## src/rtl/fetch_pkg.sv

```systemverilog
// Shared types and constants for the instruction fetch sequencer.
package fetch_pkg;

  localparam int INSTR_WIDTH = 32;
  localparam int PC_STEP     = 4;

  typedef enum logic [2:0] {
    FS_IDLE  = 3'd0,
    FS_REQ   = 3'd1,
    FS_WAIT  = 3'd2,
    FS_DRAIN = 3'd3,
    FS_HOLD  = 3'd4,
    FS_FAULT = 3'd5
  } fetch_state_t;

endpackage

```

## src/rtl/fetch_sequencer.sv

```systemverilog
// Single-outstanding instruction fetch sequencer with redirect handling.
// FETCH_MISALIGN_TRAP_EN: misaligned redirects trap to FAULT instead of being aligned down.
module fetch_sequencer
  import fetch_pkg::*;
#(
  parameter int ADDR_WIDTH_POW = 6,
  parameter int ADDR_WIDTH     = 1 << ADDR_WIDTH_POW,
  parameter logic [ADDR_WIDTH-1:0] RESET_VECTOR = '0
) (
  input  logic                   clk_in,
  input  logic                   reset,
  output logic                   mem_req_out,
  output logic [ADDR_WIDTH-1:0]  mem_addr_out,
  input  logic                   mem_gnt_in,
  input  logic                   mem_rvalid_in,
  input  logic [INSTR_WIDTH-1:0] mem_rdata_in,
  output logic                   instr_valid_out,
  output logic [INSTR_WIDTH-1:0] instr_out,
  output logic [ADDR_WIDTH-1:0]  instr_pc_out,
  input  logic                   instr_ready_in,
  input  logic                   redirect_valid_in,
  input  logic [ADDR_WIDTH-1:0]  redirect_pc_in,
  output logic                   fetch_fault_out
);

  fetch_state_t            r_state;
  logic [ADDR_WIDTH-1:0]   r_fetch_pc;
  logic [ADDR_WIDTH-1:0]   r_last_addr;
  logic [ADDR_WIDTH-1:0]   r_instr_pc;
  logic [INSTR_WIDTH-1:0]  r_instr;
  logic                    r_fault;

  logic [ADDR_WIDTH-1:0]   w_tgt;
  logic                    w_mis;
  logic [ADDR_WIDTH-1:0]   w_pc_inc;
  logic                    w_fault_nx;
  fetch_state_t            w_go;

`ifdef FETCH_MISALIGN_TRAP_EN
  assign w_tgt = redirect_pc_in;
  assign w_mis = |redirect_pc_in[1:0];
`else
  assign w_tgt = redirect_pc_in & ~ADDR_WIDTH'(3);
  assign w_mis = 1'b0;
`endif

  assign w_pc_inc   = r_fetch_pc + ADDR_WIDTH'(PC_STEP);
  assign w_fault_nx = redirect_valid_in ? w_mis : r_fault;
  // Where a redirect lands when nothing is left in flight.
  assign w_go       = w_mis ? FS_FAULT : FS_REQ;

  assign mem_req_out     = (r_state == FS_REQ);
  assign mem_addr_out    = mem_req_out ? r_fetch_pc : r_last_addr;
  assign instr_valid_out = (r_state == FS_HOLD);
  assign instr_out       = r_instr;
  assign instr_pc_out    = r_instr_pc;
  assign fetch_fault_out = r_fault;

  always_ff @(posedge clk_in) begin
    if (reset) begin
      r_state     <= FS_IDLE;
      r_fetch_pc  <= RESET_VECTOR;
      r_last_addr <= '0;
      r_instr_pc  <= '0;
      r_instr     <= '0;
      r_fault     <= 1'b0;
    end else begin
      case (r_state)
        FS_IDLE: begin
          r_state <= redirect_valid_in ? w_go : FS_REQ;
          r_fetch_pc <= RESET_VECTOR;
        end
        FS_REQ: begin
          r_last_addr <= r_fetch_pc;
          if (mem_gnt_in)
            r_state <= redirect_valid_in ? FS_DRAIN : FS_WAIT;
          else if (redirect_valid_in)
            r_state <= w_go;
        end
        FS_WAIT: begin
          if (mem_rvalid_in) begin
            if (redirect_valid_in) begin
              r_state <= w_go;
            end else begin
              r_instr    <= mem_rdata_in;
              r_instr_pc <= r_fetch_pc;
              r_fetch_pc <= w_pc_inc;
              r_state    <= FS_HOLD;
            end
          end else if (redirect_valid_in) begin
            r_state <= FS_DRAIN;
          end
        end
        FS_DRAIN: begin
          if (mem_rvalid_in)
            r_state <= w_fault_nx ? FS_FAULT : FS_REQ;
        end
        FS_HOLD: begin
          if (redirect_valid_in)
            r_state <= w_go;
          else if (instr_ready_in)
            r_state <= FS_REQ;
        end
        FS_FAULT: begin
          if (redirect_valid_in && !w_mis)
            r_state <= FS_REQ;
        end
        default: r_state <= FS_IDLE;
      endcase
      // Redirect target wins over any sequential PC update made above.
      if (redirect_valid_in) begin
        r_fault <= w_mis;
        if (!w_mis)
          r_fetch_pc <= w_tgt;
      end
    end
  end

endmodule

```

## config.mk

```make
export PLATFORM = ihp-sg13g2
export DESIGN_NAME = fetch_sequencer
export DESIGN_NICKNAME = d
export VERILOG_FILES = /design/src/rtl/fetch_pkg.sv /design/src/rtl/fetch_sequencer.sv
export SDC_FILE = /design/constraint.sdc
export NUM_CORES = 1
export LEC_CHECK = 0
export BUFFER_PORTS_ARGS = -buffer_cell sg13g2_buf_2
export CORE_MARGIN = 24
export CORE_UTILIZATION = 35
export DETAILED_ROUTE_END_ITERATION = 6
export GPL_ROUTABILITY_DRIVEN = 0
export PLACE_DENSITY = 0.53
export SETUP_SLACK_MARGIN = 0.2
export SYNTH_ARGS = -nofsm -noshare
export SYNTH_HDL_FRONTEND = slang
export SYNTH_SLANG_ARGS = --single-unit
```

## constraint.sdc

```tcl
create_clock -name clk_in -period 3.3 [get_ports clk_in]
set_clock_uncertainty 0.1 [all_clocks]
set_input_delay 0.495 -clock clk_in [delete_from_list [all_inputs] [get_ports clk_in]]
set_output_delay 0.495 -clock clk_in [all_outputs]
set_load 0.02 [all_outputs]
```

Word-level counts from Yosys, hierarchy flattened
Cells that the tools add are included.
{"block": "totals", "mem_bits_ro": 0, "mem_count": 0, "mem_bits_rw": 0, "regBits": 228, "latchBits": 0, "in_bits": 102, "output_inout_bits": 163}
{"block": "op_classes", "n_eq_ne": 8, "n_shift": 0, "bitwise_logic": 1, "reduce_logical": 5, "n_mul": 0, "div": 0, "n_lt_le_gt_ge": 0, "n_mux": 16, "addsub": 1}
{"cell": "64-bit 2-to-1 mux", "n": 3}
{"cell": "64-bit case mux with 2 select lines", "n": 1}
{"cell": "64-bit by 3-bit adder with 64-bit output, second input constant", "n": 1}
{"cell": "3-bit 2-to-1 mux", "n": 9}
{"cell": "3-bit case mux with 6 select lines", "n": 1}
{"cell": "3-bit by 2-bit == test with 1-bit output, second input constant", "n": 2}
{"cell": "3-bit == test, second input constant", "n": 2}
{"cell": "3-bit AND reduction", "n": 2}
{"cell": "3-bit by 1-bit == test with 1-bit output, second input constant", "n": 1}
{"cell": "3-bit zero test", "n": 1}
{"cell": "3-bit by 1-bit inequality test with 1-bit output, second input constant", "n": 1}
{"cell": "3-bit inequality test, second input constant", "n": 1}
{"cell": "3-bit nonzero test", "n": 1}
{"cell": "1-bit 2-to-1 mux", "n": 2}
{"cell": "2-bit inequality test, second input constant", "n": 1}
{"cell": "2-bit AND reduction", "n": 1}
{"cell": "1-bit inverter", "n": 1}

Logic depth before layout (Yosys ltp)
Gate-level depths: netlist of the first run.
{"block": "depth", "ltp_word": 4, "ltp_mapped": 9, "ltp_nobuf": 5}

Worst setup path after synthesis of the first run
No wires, ideal clock.
{"block": "synth_path", "kind": "register -> output", "from": "reg r_state[0]", "to": "out mem_addr_out[55]", "required_time_ps": 2705, "n_path_buf": 4, "path_stages_with_launch": 8, "t_arrival_ps": 1113, "setup_slack_ps": 1592, "path_cell_list": "dfrbpq_1 -> buf_1 -> nor2b_1 -> and2_1 -> buf_1 -> buf_2 -> buf_2 -> mux2_1"}
{"block": "synth_between", "elab_chain_len": 2}
{"element": "from (decl)", "line_no": "fetch_sequencer.sv:26", "text": "fetch_state_t r_state;"}
{"element": "from (signal assigned)", "line_no": "fetch_sequencer.sv:70", "text": "r_state <= redirect_valid_in ? w_go : FS_REQ;"}
{"element": "from (signal assigned)", "line_no": "fetch_sequencer.sv:76", "text": "r_state <= redirect_valid_in ? FS_DRAIN : FS_WAIT;"}
{"element": "from (signal assigned)", "line_no": "fetch_sequencer.sv:78", "text": "r_state <= w_go;"}
{"element": "3-bit by 1-bit == test with 1-bit output", "line_no": "fetch_sequencer.sv:52", "text": "assign mem_req_out = (r_state == FS_REQ);"}
{"element": "via mem_req_out", "line_no": "fetch_sequencer.sv:12", "text": "output logic mem_req_out,"}
{"element": "64-bit 2-to-1 mux"}
{"element": "to (decl)", "line_no": "fetch_sequencer.sv:13", "text": "output logic [ADDR_WIDTH-1:0] mem_addr_out,"}
The timed path passes the listed nets, and every way through them passes these cells.

Worst setup path after layout of the first run
{"block": "layout_path", "from": "reg r_state[0]", "to": "out mem_addr_out[39]"}
{"block": "layout_between", "elab_chain_len": 2}
{"element": "3-bit by 1-bit == test with 1-bit output", "line_no": "fetch_sequencer.sv:52"}
{"element": "64-bit 2-to-1 mux"}
Every way passes these cells.

==> results of run 1 <==
worst max-delay path by stage:
stage	startpoint	end	cells past startpoint	slack [ps]
finish	r_state[0]$_SDFFE_PP0P_	mem_addr_out[39]	6	910
global route	r_state[0]$_SDFFE_PP0P_	mem_addr_out[39]	6	700
CTS	r_state[0]$_SDFFE_PP0P_	mem_addr_out[39]	6	850
detailed placement	reset	r_fetch_pc[37]$_SDFFE_PP0P_	6	1000
global placement	reset	r_fetch_pc[37]$_SDFFE_PP0P_	6	1020
floorplan	r_state[0]$_SDFFE_PP0P_	mem_addr_out[55]	7	1590
layout by cell type (no fill, tap or decap):
cell type and count:
nand2_1 217, nor2_1 29, buf_8 9, or2_1 32, buf_2 270, nand3_1 42
a221oi_1 16, xnor2_1 10, nand2b_1 5, o21ai_1 54, or4_1 15, nand3b_1 4
buf_1 116, a21o_1 5, mux2_1 70, a21oi_1 128, tiehi 228, and4_1 7
dfrbpq_1 228, and2_1 84, buf_16 32, nor2b_1 6, nand4_1 34, inv_1 25
a22oi_1 50, nor4_1 17, and3_1 8, inv_4 1, nor4_2 4, nor3_1 21
xor2_1 5
per-layer routing:
| metal | GRT usage | vias up | routed length, um |
|---|---|---|---|
| Metal5 | 0 | - | 0 |
| Metal4 | 0.0000965 | 0 | 923 |
| Metal3 | 0.131 | 166 | 24600 |
| Metal2 | 0.188 | 4559 | 28000 |
| Metal1 | - | 5312 | - |
Yosys cell counts:
cell type | n | area share
dfrbpq_1 | 228 | 0.52
nand2_1 | 217 | 0.073
a21oi_1 | 128 | 0.054
buf_1 | 99 | 0.034
and2_1 | 84 | 0.036
mux2_1 | 70 | 0.059
o21ai_1 | 54 | 0.023
a22oi_1 | 50 | 0.025
nand3_1 | 42 | 0.018
nand4_1 | 34 | 0.017
buf_2 | 33 | 0.014
or2_1 | 32 | 0.014
nor2_1 | 29 | 0.0098
inv_1 | 25 | 0.0063
nor3_1 | 21 | 0.0089
nor4_1 | 17 | 0.0086
a221oi_1 | 16 | 0.011
buf_4 | 16 | 0.011
or4_1 | 15 | 0.010
buf_8 | 12 | 0.013
xnor2_1 | 10 | 0.0068
and3_1 | 8 | 0.0047
and4_1 | 7 | 0.0047
nor2b_1 | 6 | 0.0025
a21o_1 | 5 | 0.0030
nand2b_1 | 5 | 0.0021
xor2_1 | 5 | 0.0034
nand3b_1 | 4 | 0.0024
nor4_2 | 4 | 0.0041
tiehi | 1 | 0.00034
where the power goes:
group / total, mW / switching [mW] / internal [mW]
sequential: 3.88 / 0.0515 / 3.83
combinational: 0.388 / 0.229 / 0.159
clock: 2.47 / 0.861 / 1.61
flip-flops by register name, summed over array words and instances, names as in the netlist:
register,cells
r_last_addr,64
instr_pc_out,64
fetch_fault_out,1
r_fetch_pc,64
r_state,3
instr_out,32
through the flow:
stage               setup slack, ps  hold slack [ps]  utilization  std cells
floorplan                      1590              165            -       1504
CTS                             845              197        0.444       1772
finish                          910              193        0.444       1772
detailed placement             1000              189        0.416       1730
global placement               1020              186        0.416       1730
global route                    699              208        0.444       1772
cell type report:
class,instances,area (sq um)
clock buffer,41,1660
clock inverter,1,10.9
fill,3681,33300
inverter,25,136
multi-input combinational,863,8600
sequential,228,11200
tie,228,1650
timing repair buffer,386,3290
worst max-delay path, stage by stage (launching register included):
cell	delay (ps)
dfrbpq_1	240
nor2b_1	160
and2_1	250
buf_2	230
buf_1	270
mux2_1	230
buf_2	110
kinds of logic after synthesis:
logic type      after synthesis  synth area share
flops                       228             0.521
buf+inv                     185            0.0778
xor+xnor                     15            0.0102
simple gates                525             0.216
compound gates              253             0.116
other cells                   1          0.000338
mux                          70            0.0592
==> impl_metrics.yaml, run 1 <==
clock_network:
  cts_num_sinks: 228
  clkLatencyLatePin_ps: 300
  ctsRootBufferMaster: "buf_8"
  clkTransAtPathRegs_ps: 30
  cts_tree: "done"
  cts_buffers: 38
  cts.repair.resized: 0
  cts.path.max_buffers: 3
  postCtsSetupBuffers: 0
  cts_hold_buf: 0
  htreeDepth: 3
worst_setup_path:
  critPathRequiredTime_ps: 2700
  reg2reg_depth: 6
  r2r-end: "r_fetch_pc[57]$_SDFFE_PP0P_"
  path_max_fanout: 8
  timing.rr.start: "r_fetch_pc[5]$_SDFFE_PP0P_"
  endpoint_kind: "output port"
  ff2ff_setup_slack_ps: 1130
  start_kind: "flop"
  critPathArrivalTime_ps: 1800
  critPathKind: "flop to output port"
finish:
  syn_to_final_growth_pct: 23.7
  nets: 1872
  n_antenna_cell: 0
  final_area_sq_mm: 0.0265
  final_layout_size_suffix_gt1_frac: 0.178
yosys:
  yosysSeqAreaShare: 0.521
  syn_area_sq_mm: 0.0214
  synth.avg_cell_area_sq_um: 16.8
  ys_types: 30
  ys_ff_latch: 228
  synth_warnings: 1
  netlist_instances: 1277
drt:
  drt_iter0_markers: 544
  wl_per_cell_um: 30.2
  via_count: 10000
  drt_pre_antenna_iters: 4
  vias_per_cell: 5.66
  drc: 0
  routed_wl_um: 53600
  ant_nets: 0
place:
  dp_hpwl_um: 42600
  placedInstanceArea_sq_mm: 0.0249
  portBuffers: 262
timing:
  slew_viol_final: 0
  maxSlewHeadroom: 0.740
  period_needed_ps: 2390
  fin_crit_sh: 0.724
  worst_slew_pin_slew_ps: 651
  hold_viol: 0
  fmax_mhz: 418
  drv_fanout: 0
  rsz0062_at_grt: "no"
  finalSetupViolations: 0
  setup_tns_ps: 0
global_routing:
  grt_first_pass_wirelength_um: 79600
  grt_use_total: 0.0786
  grt_pass1_vias: 10500
  antenna_found_initial: 0
  grt_max_degree: 9
  overflow: 0
floorplan:
  die_w_um: 296
  pin_count: 265
  nWellTaps: 0
  core_area_sq_mm: 0.0598
  die_area_sq_mm: 0.0873
  num_rows: 64
  initial_core_util: 0.359
  die_h_um: 296
min_path:
  worst_hold_path.endpoint: "instr_pc_out[61]$_SDFFE_PP0P_"
  hold_path_depth: 2
  min-delay-start: "instr_pc_out[61]$_SDFFE_PP0P_"
  hold_path.class: "flop to flop"
pwr:
  p_leak_nw: 2200
  peakVddDrop_mv: 3.37
  power.total_mw: 6.74
  p_per_area_mw_per_mm2: 254
flow_run:
  max_cap_violations: 0
status:
  status: "finished clean"
Power figures use the tool's default switching activity.
==> inputs of run 2 (changes only) <==
--- a/config.mk
+++ b/config.mk
@@ -5,12 +5,13 @@
 export SDC_FILE = /design/constraint.sdc
 export NUM_CORES = 1
 export LEC_CHECK = 0
+export ABC_AREA = 1
 export BUFFER_PORTS_ARGS = -buffer_cell sg13g2_buf_2
 export CORE_MARGIN = 24
 export CORE_UTILIZATION = 35
 export DETAILED_ROUTE_END_ITERATION = 6
 export GPL_ROUTABILITY_DRIVEN = 0
-export PLACE_DENSITY = 0.53
+export PLACE_DENSITY = 0.54
 export SETUP_SLACK_MARGIN = 0.2
 export SYNTH_ARGS = -nofsm -noshare
 export SYNTH_HDL_FRONTEND = slang
==> constraint.sdc (replaced) <==
create_clock -name clk_in -period 2.5 [get_ports clk_in]
set_clock_uncertainty 0.1 [all_clocks]
set_input_delay 0.375 -clock clk_in [delete_from_list [all_inputs] [get_ports clk_in]]
set_output_delay 0.375 -clock clk_in [all_outputs]
set_load 0.02 [all_outputs]
==> impl_metrics.yaml, run 2 <==
global_routing:
  grt_first_pass_wirelength_um: 72000
  grt_use_total: 0.0759
  antenna_found_initial: 0
  grt_pass1_vias: 10400
  grt_max_degree: 9
  overflow: 0
timing:
  finalSetupViolations: 29
  rsz0062_at_grt: "yes"
  slew_viol_final: 0
  hold_viol: 0
  maxSlewHeadroom: 0.860
  period_needed_ps: 2730
  worst_slew_pin_slew_ps: 352
  fmax_mhz: 366
  fin_crit_sh: 1.09
  drv_fanout: 0
  worst_slack_ps: -231
yosys:
  netlist_instances: 1297
  yosysSeqAreaShare: 0.567
  synth.avg_cell_area_sq_um: 15.2
  synth_common_cells: "dfrbpq_1, a21oi_1, inv_1"
  synthFlopType: "dfrbpq_1"
  synth_most_common_cell: "dfrbpq_1"
  synth_top_area_frac: 0.567
  ys_ff_latch: 228
  yosysTopAreaCell: "dfrbpq_1"
  synth_warnings: 1
  ys_types: 25
  ys_top_cells_by_area: "dfrbpq_1, a21oi_1, nor2_1"
  syn_area_sq_mm: 0.0197
clock_network:
  cts_buffers: 38
  clkTransAtPathRegs_ps: 30
  htreeDepth: 3
  cts.path.max_buffers: 3
  clkLatencyLatePin_ps: 290
  cts_hold_buf: 0
  ctsRootBufferMaster: "buf_8"
  cts_tree: "done"
  cts_num_sinks: 228
finish:
  final_area_sq_mm: 0.0265
  regArea_sq_mm: 0.0112
  fin_util: 0.477
  n_antenna_cell: 0
  layout.cells.non_filler: 1945
  fillers: 3433
  layout_common_cells: "buf_2, tiehi, dfrbpq_1"
  final_common_cell: "buf_2"
  nets: 2045
  multi_input_area_sq_mm: 0.00688
  syn_to_final_growth_pct: 34.5
  final_layout_size_suffix_gt1_frac: 0.202
min_path:
  worst_hold_path.endpoint: "instr_out[2]$_SDFFE_PP0P_"
  hold_path.class: "input pin to flop"
  hold_path_depth: 3
  min-delay-start: "mem_rdata_in[2]"
worst_setup_path:
  timing.rr.start: "r_fetch_pc[3]$_SDFFE_PP0P_"
  critPathRequiredTime_ps: 2570
  endpoint_kind: "flop"
  crit_chain: "nand2_2, nor3_2, nand4_1, nor3_2, nand4_1, nor3_2, nand4_1, nor3_2, nand4_1, buf_4, nor3_2, nand4_1, buf_2, nor3_2, buf_1, nand2_2, buf_1, buf_1, buf_2, nand2_2, nand3b_1, a21oi_1"
  cpLargestDelayFamily: "simple AND/OR/NAND/NOR gates"
  slowest_stage: "dfrbpq_1"
  cp_num_buf_inv: 6
  start_kind: "flop"
  slowest_delay_ps: 190
  cpMostUsedCell: "nor3_2"
  ff2ff_setup_slack_ps: -230
  critPathArrivalTime_ps: 2800
  reg2reg_depth: 22
  r2r-end: "r_fetch_pc[49]$_SDFFE_PP0P_"
  critPathKind: "flop to flop"
  path_max_fanout: 3
  cp.depth: 22
place:
  pre_cts_ws_ps: -237
  portBuffers: 262
  dp.cells: 1874
  dp_hpwl_um: 38800
  placedInstanceArea_sq_mm: 0.0244
drt:
  route.metal4.wl_um: 354
  drc: 0
  wl_metal2_um: 26300
  ant_nets: 0
  routed_wl_um: 48200
  drt_pre_antenna_iters: 4
  via_count: 9977
  wl_per_cell_um: 24.8
  dr_wl_metal3_um: 21500
  vias_per_cell: 5.13
  drt_iter0_markers: 328
floorplan:
  core_area_sq_mm: 0.0556
  die_w_um: 285
  nWellTaps: 0
  initial_core_util: 0.355
  die_area_sq_mm: 0.0814
  num_rows: 62
  pin_count: 265
  die_h_um: 285
pwr:
  p_leak_nw: 1920
  peakVddDrop_mv: 10.4
  p_per_area_mw_per_mm2: 338
flow_run:
  max_cap_violations: 0
status:
  status: "finished, violations left"
  violations: "setup timing"
run 2: cell types whose count changed after synthesis, moves of 32 or more:
cell,previous run,this run
a21oi_1,128,225
mux2_1,70,0
nor2_1,29,182
o21ai_1,54,111
inv_1,25,208
and2_1,84,0
nand2_1,217,92
or2_1,32,0
run 2: layout make-up:
type / count / share of cell area
Clock buffer: 41 / 0.0627
Tie cell: 228 / 0.0624
Inverter: 211 / 0.0442
Sequential cell: 228 / 0.421
Multi-Input combinational cell: 772 / 0.259
Timing Repair Buffer: 464 / 0.150
Clock inverter: 1 / 0.000411
run 2: cell families (layout without fill, tap and decap cells):
kind of cell	count (synthesis)	after routing	share of synthesized area
AO/OA/AOI/OAI	401	401	0.191
AND/OR/NAND/NOR	371	371	0.151
buffers and inverters	296	717	0.0904
flip-flops	228	228	0.567
other	1	228	0.000368
run 2: metrics by stage:
stage	total power [mW]	hold WS [ps]	setup TNS, ps
2_1_floorplan	5.48	177	-1510
3_3_place_gp	5.74	178	-2250
3_5_place_dp	5.75	178	-3610
4_1_cts	9.01	112	-4410
5_1_grt	9.23	104	-13760
6_report	8.95	145	-4770
run 2: where the power goes:
group          internal, mW  switching (mW)
combinational         0.196           0.387
clock                  2.12            1.12
sequential             5.08          0.0418
run 2: worst max-delay path by stage:
stage	end	slack, ps	start
floorplan	r_fetch_pc[62]$_SDFFE_PP0P_	-190	r_fetch_pc[2]$_SDFFE_PP0P_
detailed placement	r_fetch_pc[57]$_SDFFE_PP0P_	-240	r_fetch_pc[3]$_SDFFE_PP0P_
finish	r_fetch_pc[49]$_SDFFE_PP0P_	-230	r_fetch_pc[3]$_SDFFE_PP0P_
global placement	r_fetch_pc[53]$_SDFFE_PP0P_	-180	r_fetch_pc[3]$_SDFFE_PP0P_
global route	r_fetch_pc[49]$_SDFFE_PP0P_	-530	r_fetch_pc[3]$_SDFFE_PP0P_
CTS	r_fetch_pc[62]$_SDFFE_PP0P_	-240	r_fetch_pc[3]$_SDFFE_PP0P_
run 2: worst register-to-register path, delay by kind of cell (launching register included):
family | cells | stage delay (ps)
DFF | 1 | 190
AOI/OAI and AO/OA | 1 | 80
and+or+nand+nor | 15 | 1690
buffers and inverters | 6 | 580
run 2: what timing repair did:
item | CTS | global route
setup buffers | 15 | 14
pin swaps | 8 | 12
setup endpoints to repair | 27 | 45
cloned | 0 | 0
resized for setup | 26 | 30
run 2: layer usage:
metal | part of all wire | track usage
Metal5 | 0 | 0
Metal3 | 0.45 | 0.123
Metal4 | 0.0074 | 0
Metal2 | 0.55 | 0.187
==> inputs of run 3 (changes only) <==
==> constraint.sdc (replaced) <==
create_clock -name clk_in -period 3 [get_ports clk_in]
set_clock_uncertainty 0.1 [all_clocks]
set_input_delay 0.45 -clock clk_in [delete_from_list [all_inputs] [get_ports clk_in]]
set_output_delay 0.45 -clock clk_in [all_outputs]
set_load 0.02 [all_outputs]
==> impl_metrics.yaml, run 3 (synthesis gave the netlist of run 2 again) <==
clock_network:
  htreeDepth: 3
  ctsRootBufferMaster: "buf_8"
  cts_num_sinks: 228
  cts_tree: "done"
  cts_buffers: 38
  clkLatencyLatePin_ps: 290
  cts.path.max_buffers: 3
  clkTransAtPathRegs_ps: 30
floorplan:
  die_w_um: 285
  initial_core_util: 0.355
  die_h_um: 285
  core_area_sq_mm: 0.0556
  pin_count: 265
  die_area_sq_mm: 0.0814
  nWellTaps: 0
  num_rows: 62
pwr:
  peakVddDrop_mv: 6.41
  p_per_area_mw_per_mm2: 282
  power.total_mw: 7.46
  p_leak_nw: 1930
timing:
  fin_crit_sh: 0.969
  period_needed_ps: 2910
  rsz0062_at_grt: "yes"
  finalSetupViolations: 0
  worst_slew_pin_slew_ps: 558
  hold_viol: 0
  maxSlewHeadroom: 0.778
  drv_fanout: 0
  slew_viol_final: 0
  fmax_mhz: 344
  worst_slack_ps: 92.3
worst_setup_path:
  path_max_fanout: 3
  critPathArrivalTime_ps: 2970
  start_kind: "flop"
  critPathKind: "flop to flop"
  critPathRequiredTime_ps: 3060
  endpoint_kind: "flop"
global_routing:
  grt_pass1_vias: 10500
  grt_use_total: 0.0766
  overflow: 0
  antenna_found_initial: 0
  grt_first_pass_wirelength_um: 72600
  grt_max_degree: 9
finish:
  fin_util: 0.475
  syn_to_final_growth_pct: 33.9
  layout.cells.non_filler: 1929
  layout_common_cells: "buf_2, tiehi, dfrbpq_1"
  final_area_sq_mm: 0.0264
  nets: 2029
  n_antenna_cell: 0
  final_common_cell: "buf_2"
  final_layout_size_suffix_gt1_frac: 0.197
min_path:
  hold_path.class: "flop to flop"
drt:
  ant_nets: 0
  via_count: 10000
  drt_pre_antenna_iters: 4
  drc: 0
  routed_wl_um: 48700
  wl_per_cell_um: 25.2
  vias_per_cell: 5.21
  drt_iter0_markers: 404
place:
  dp.cells: 1832
  pre_cts_ws_ps: -12.8
  dp_hpwl_um: 38700
  placedInstanceArea_sq_mm: 0.0241
  portBuffers: 262
status:
  status: "finished clean"
flow_run:
  max_cap_violations: 0
-- run 3: cell count changes in the layout (fill, tap and decap cells not counted), moves of 2 or more --
cell	delta
nand2_1	+7
inv_4	+2
nand2_2	-7
inv_2	-3
nor2_2	+3
buf_1	-5
a21oi_2	+2
a21oi_1	-2
buf_2	-11
nor2_1	-3
-- run 3: worst max-delay path, cell delays in order (launching register included) --
cell	delay, ps
dfrbpq_2	180
nand2_2	70
nor3_2	100
nand4_1	190
nor3_2	130
nand4_1	180
nor3_2	130
nand4_1	180
nor3_2	120
nand4_1	130
buf_2	110
nor3_2	90
buf_1	90
buf_1	60
buf_1	70
buf_1	70
buf_1	70
buf_1	70
buf_1	70
buf_1	60
buf_1	60
buf_1	60
buf_2	80
buf_1	80
inv_2	30
nand2_2	30
nand3_1	80
a21oi_1	90
-- run 3: worst paths after layout --
check                                    start                      endpoint  slack, ps  cells past startpoint
setup / recovery    r_fetch_pc[3]$_SDFFE_PP0P_   r_fetch_pc[34]$_SDFFE_PP0P_         90                     27
hold / removal    instr_pc_out[7]$_SDFFE_PP0P_  instr_pc_out[7]$_SDFFE_PP0P_        190                      2
setup reg to reg    r_fetch_pc[3]$_SDFFE_PP0P_   r_fetch_pc[34]$_SDFFE_PP0P_         90                     27
hold reg to reg   instr_pc_out[7]$_SDFFE_PP0P_  instr_pc_out[7]$_SDFFE_PP0P_        190                      2
-- run 3: layout make-up --
| type | instances | area, sq um |
|---|---|---|
| inverter | 211 | 1190 |
| clock inverter | 1 | 10.9 |
| timing repair buffer | 448 | 3830 |
| multi-input combinational | 772 | 6880 |
| sequential | 228 | 11200 |
| clock buffer | 41 | 1660 |
| fill | 3441 | 29200 |
| tie | 228 | 1650 |
-- run 3: metal layers --
| layer | track usage | wire length [um] | share of wire | vias to the layer above |
|---|---|---|---|---|
| Metal1 | - | - | - | 5464 |
| Metal5 | 0 | 7 | 0.00014 | - |
| Metal2 | 0.187 | 26500 | 0.54 | 4495 |
| Metal3 | 0.125 | 21700 | 0.45 | 82 |
| Metal4 | 0.0000527 | 431 | 0.0089 | 2 |
-- run 3: repair_timing --
item | CTS | global route
pin swaps | 3 | 18
setup endpoints to repair | 19 | 35
setup buffers | 33 | 22
hold buffers | 0 | 0
resized for setup | 9 | 50
-- run 3: stage by stage --
stage	hold WS (ps)	setup TNS (ps)
2_1_floorplan	177	0
3_3_place_gp	176	0
3_5_place_dp	180	-36.0
4_1_cts	181	0
5_1_grt	182	-2360
6_report	186	0
-- run 3: power breakdown --
group,internal [mW],switching [mW]
sequential,4.23,0.0345
clock,1.77,0.935
combinational,0.158,0.324
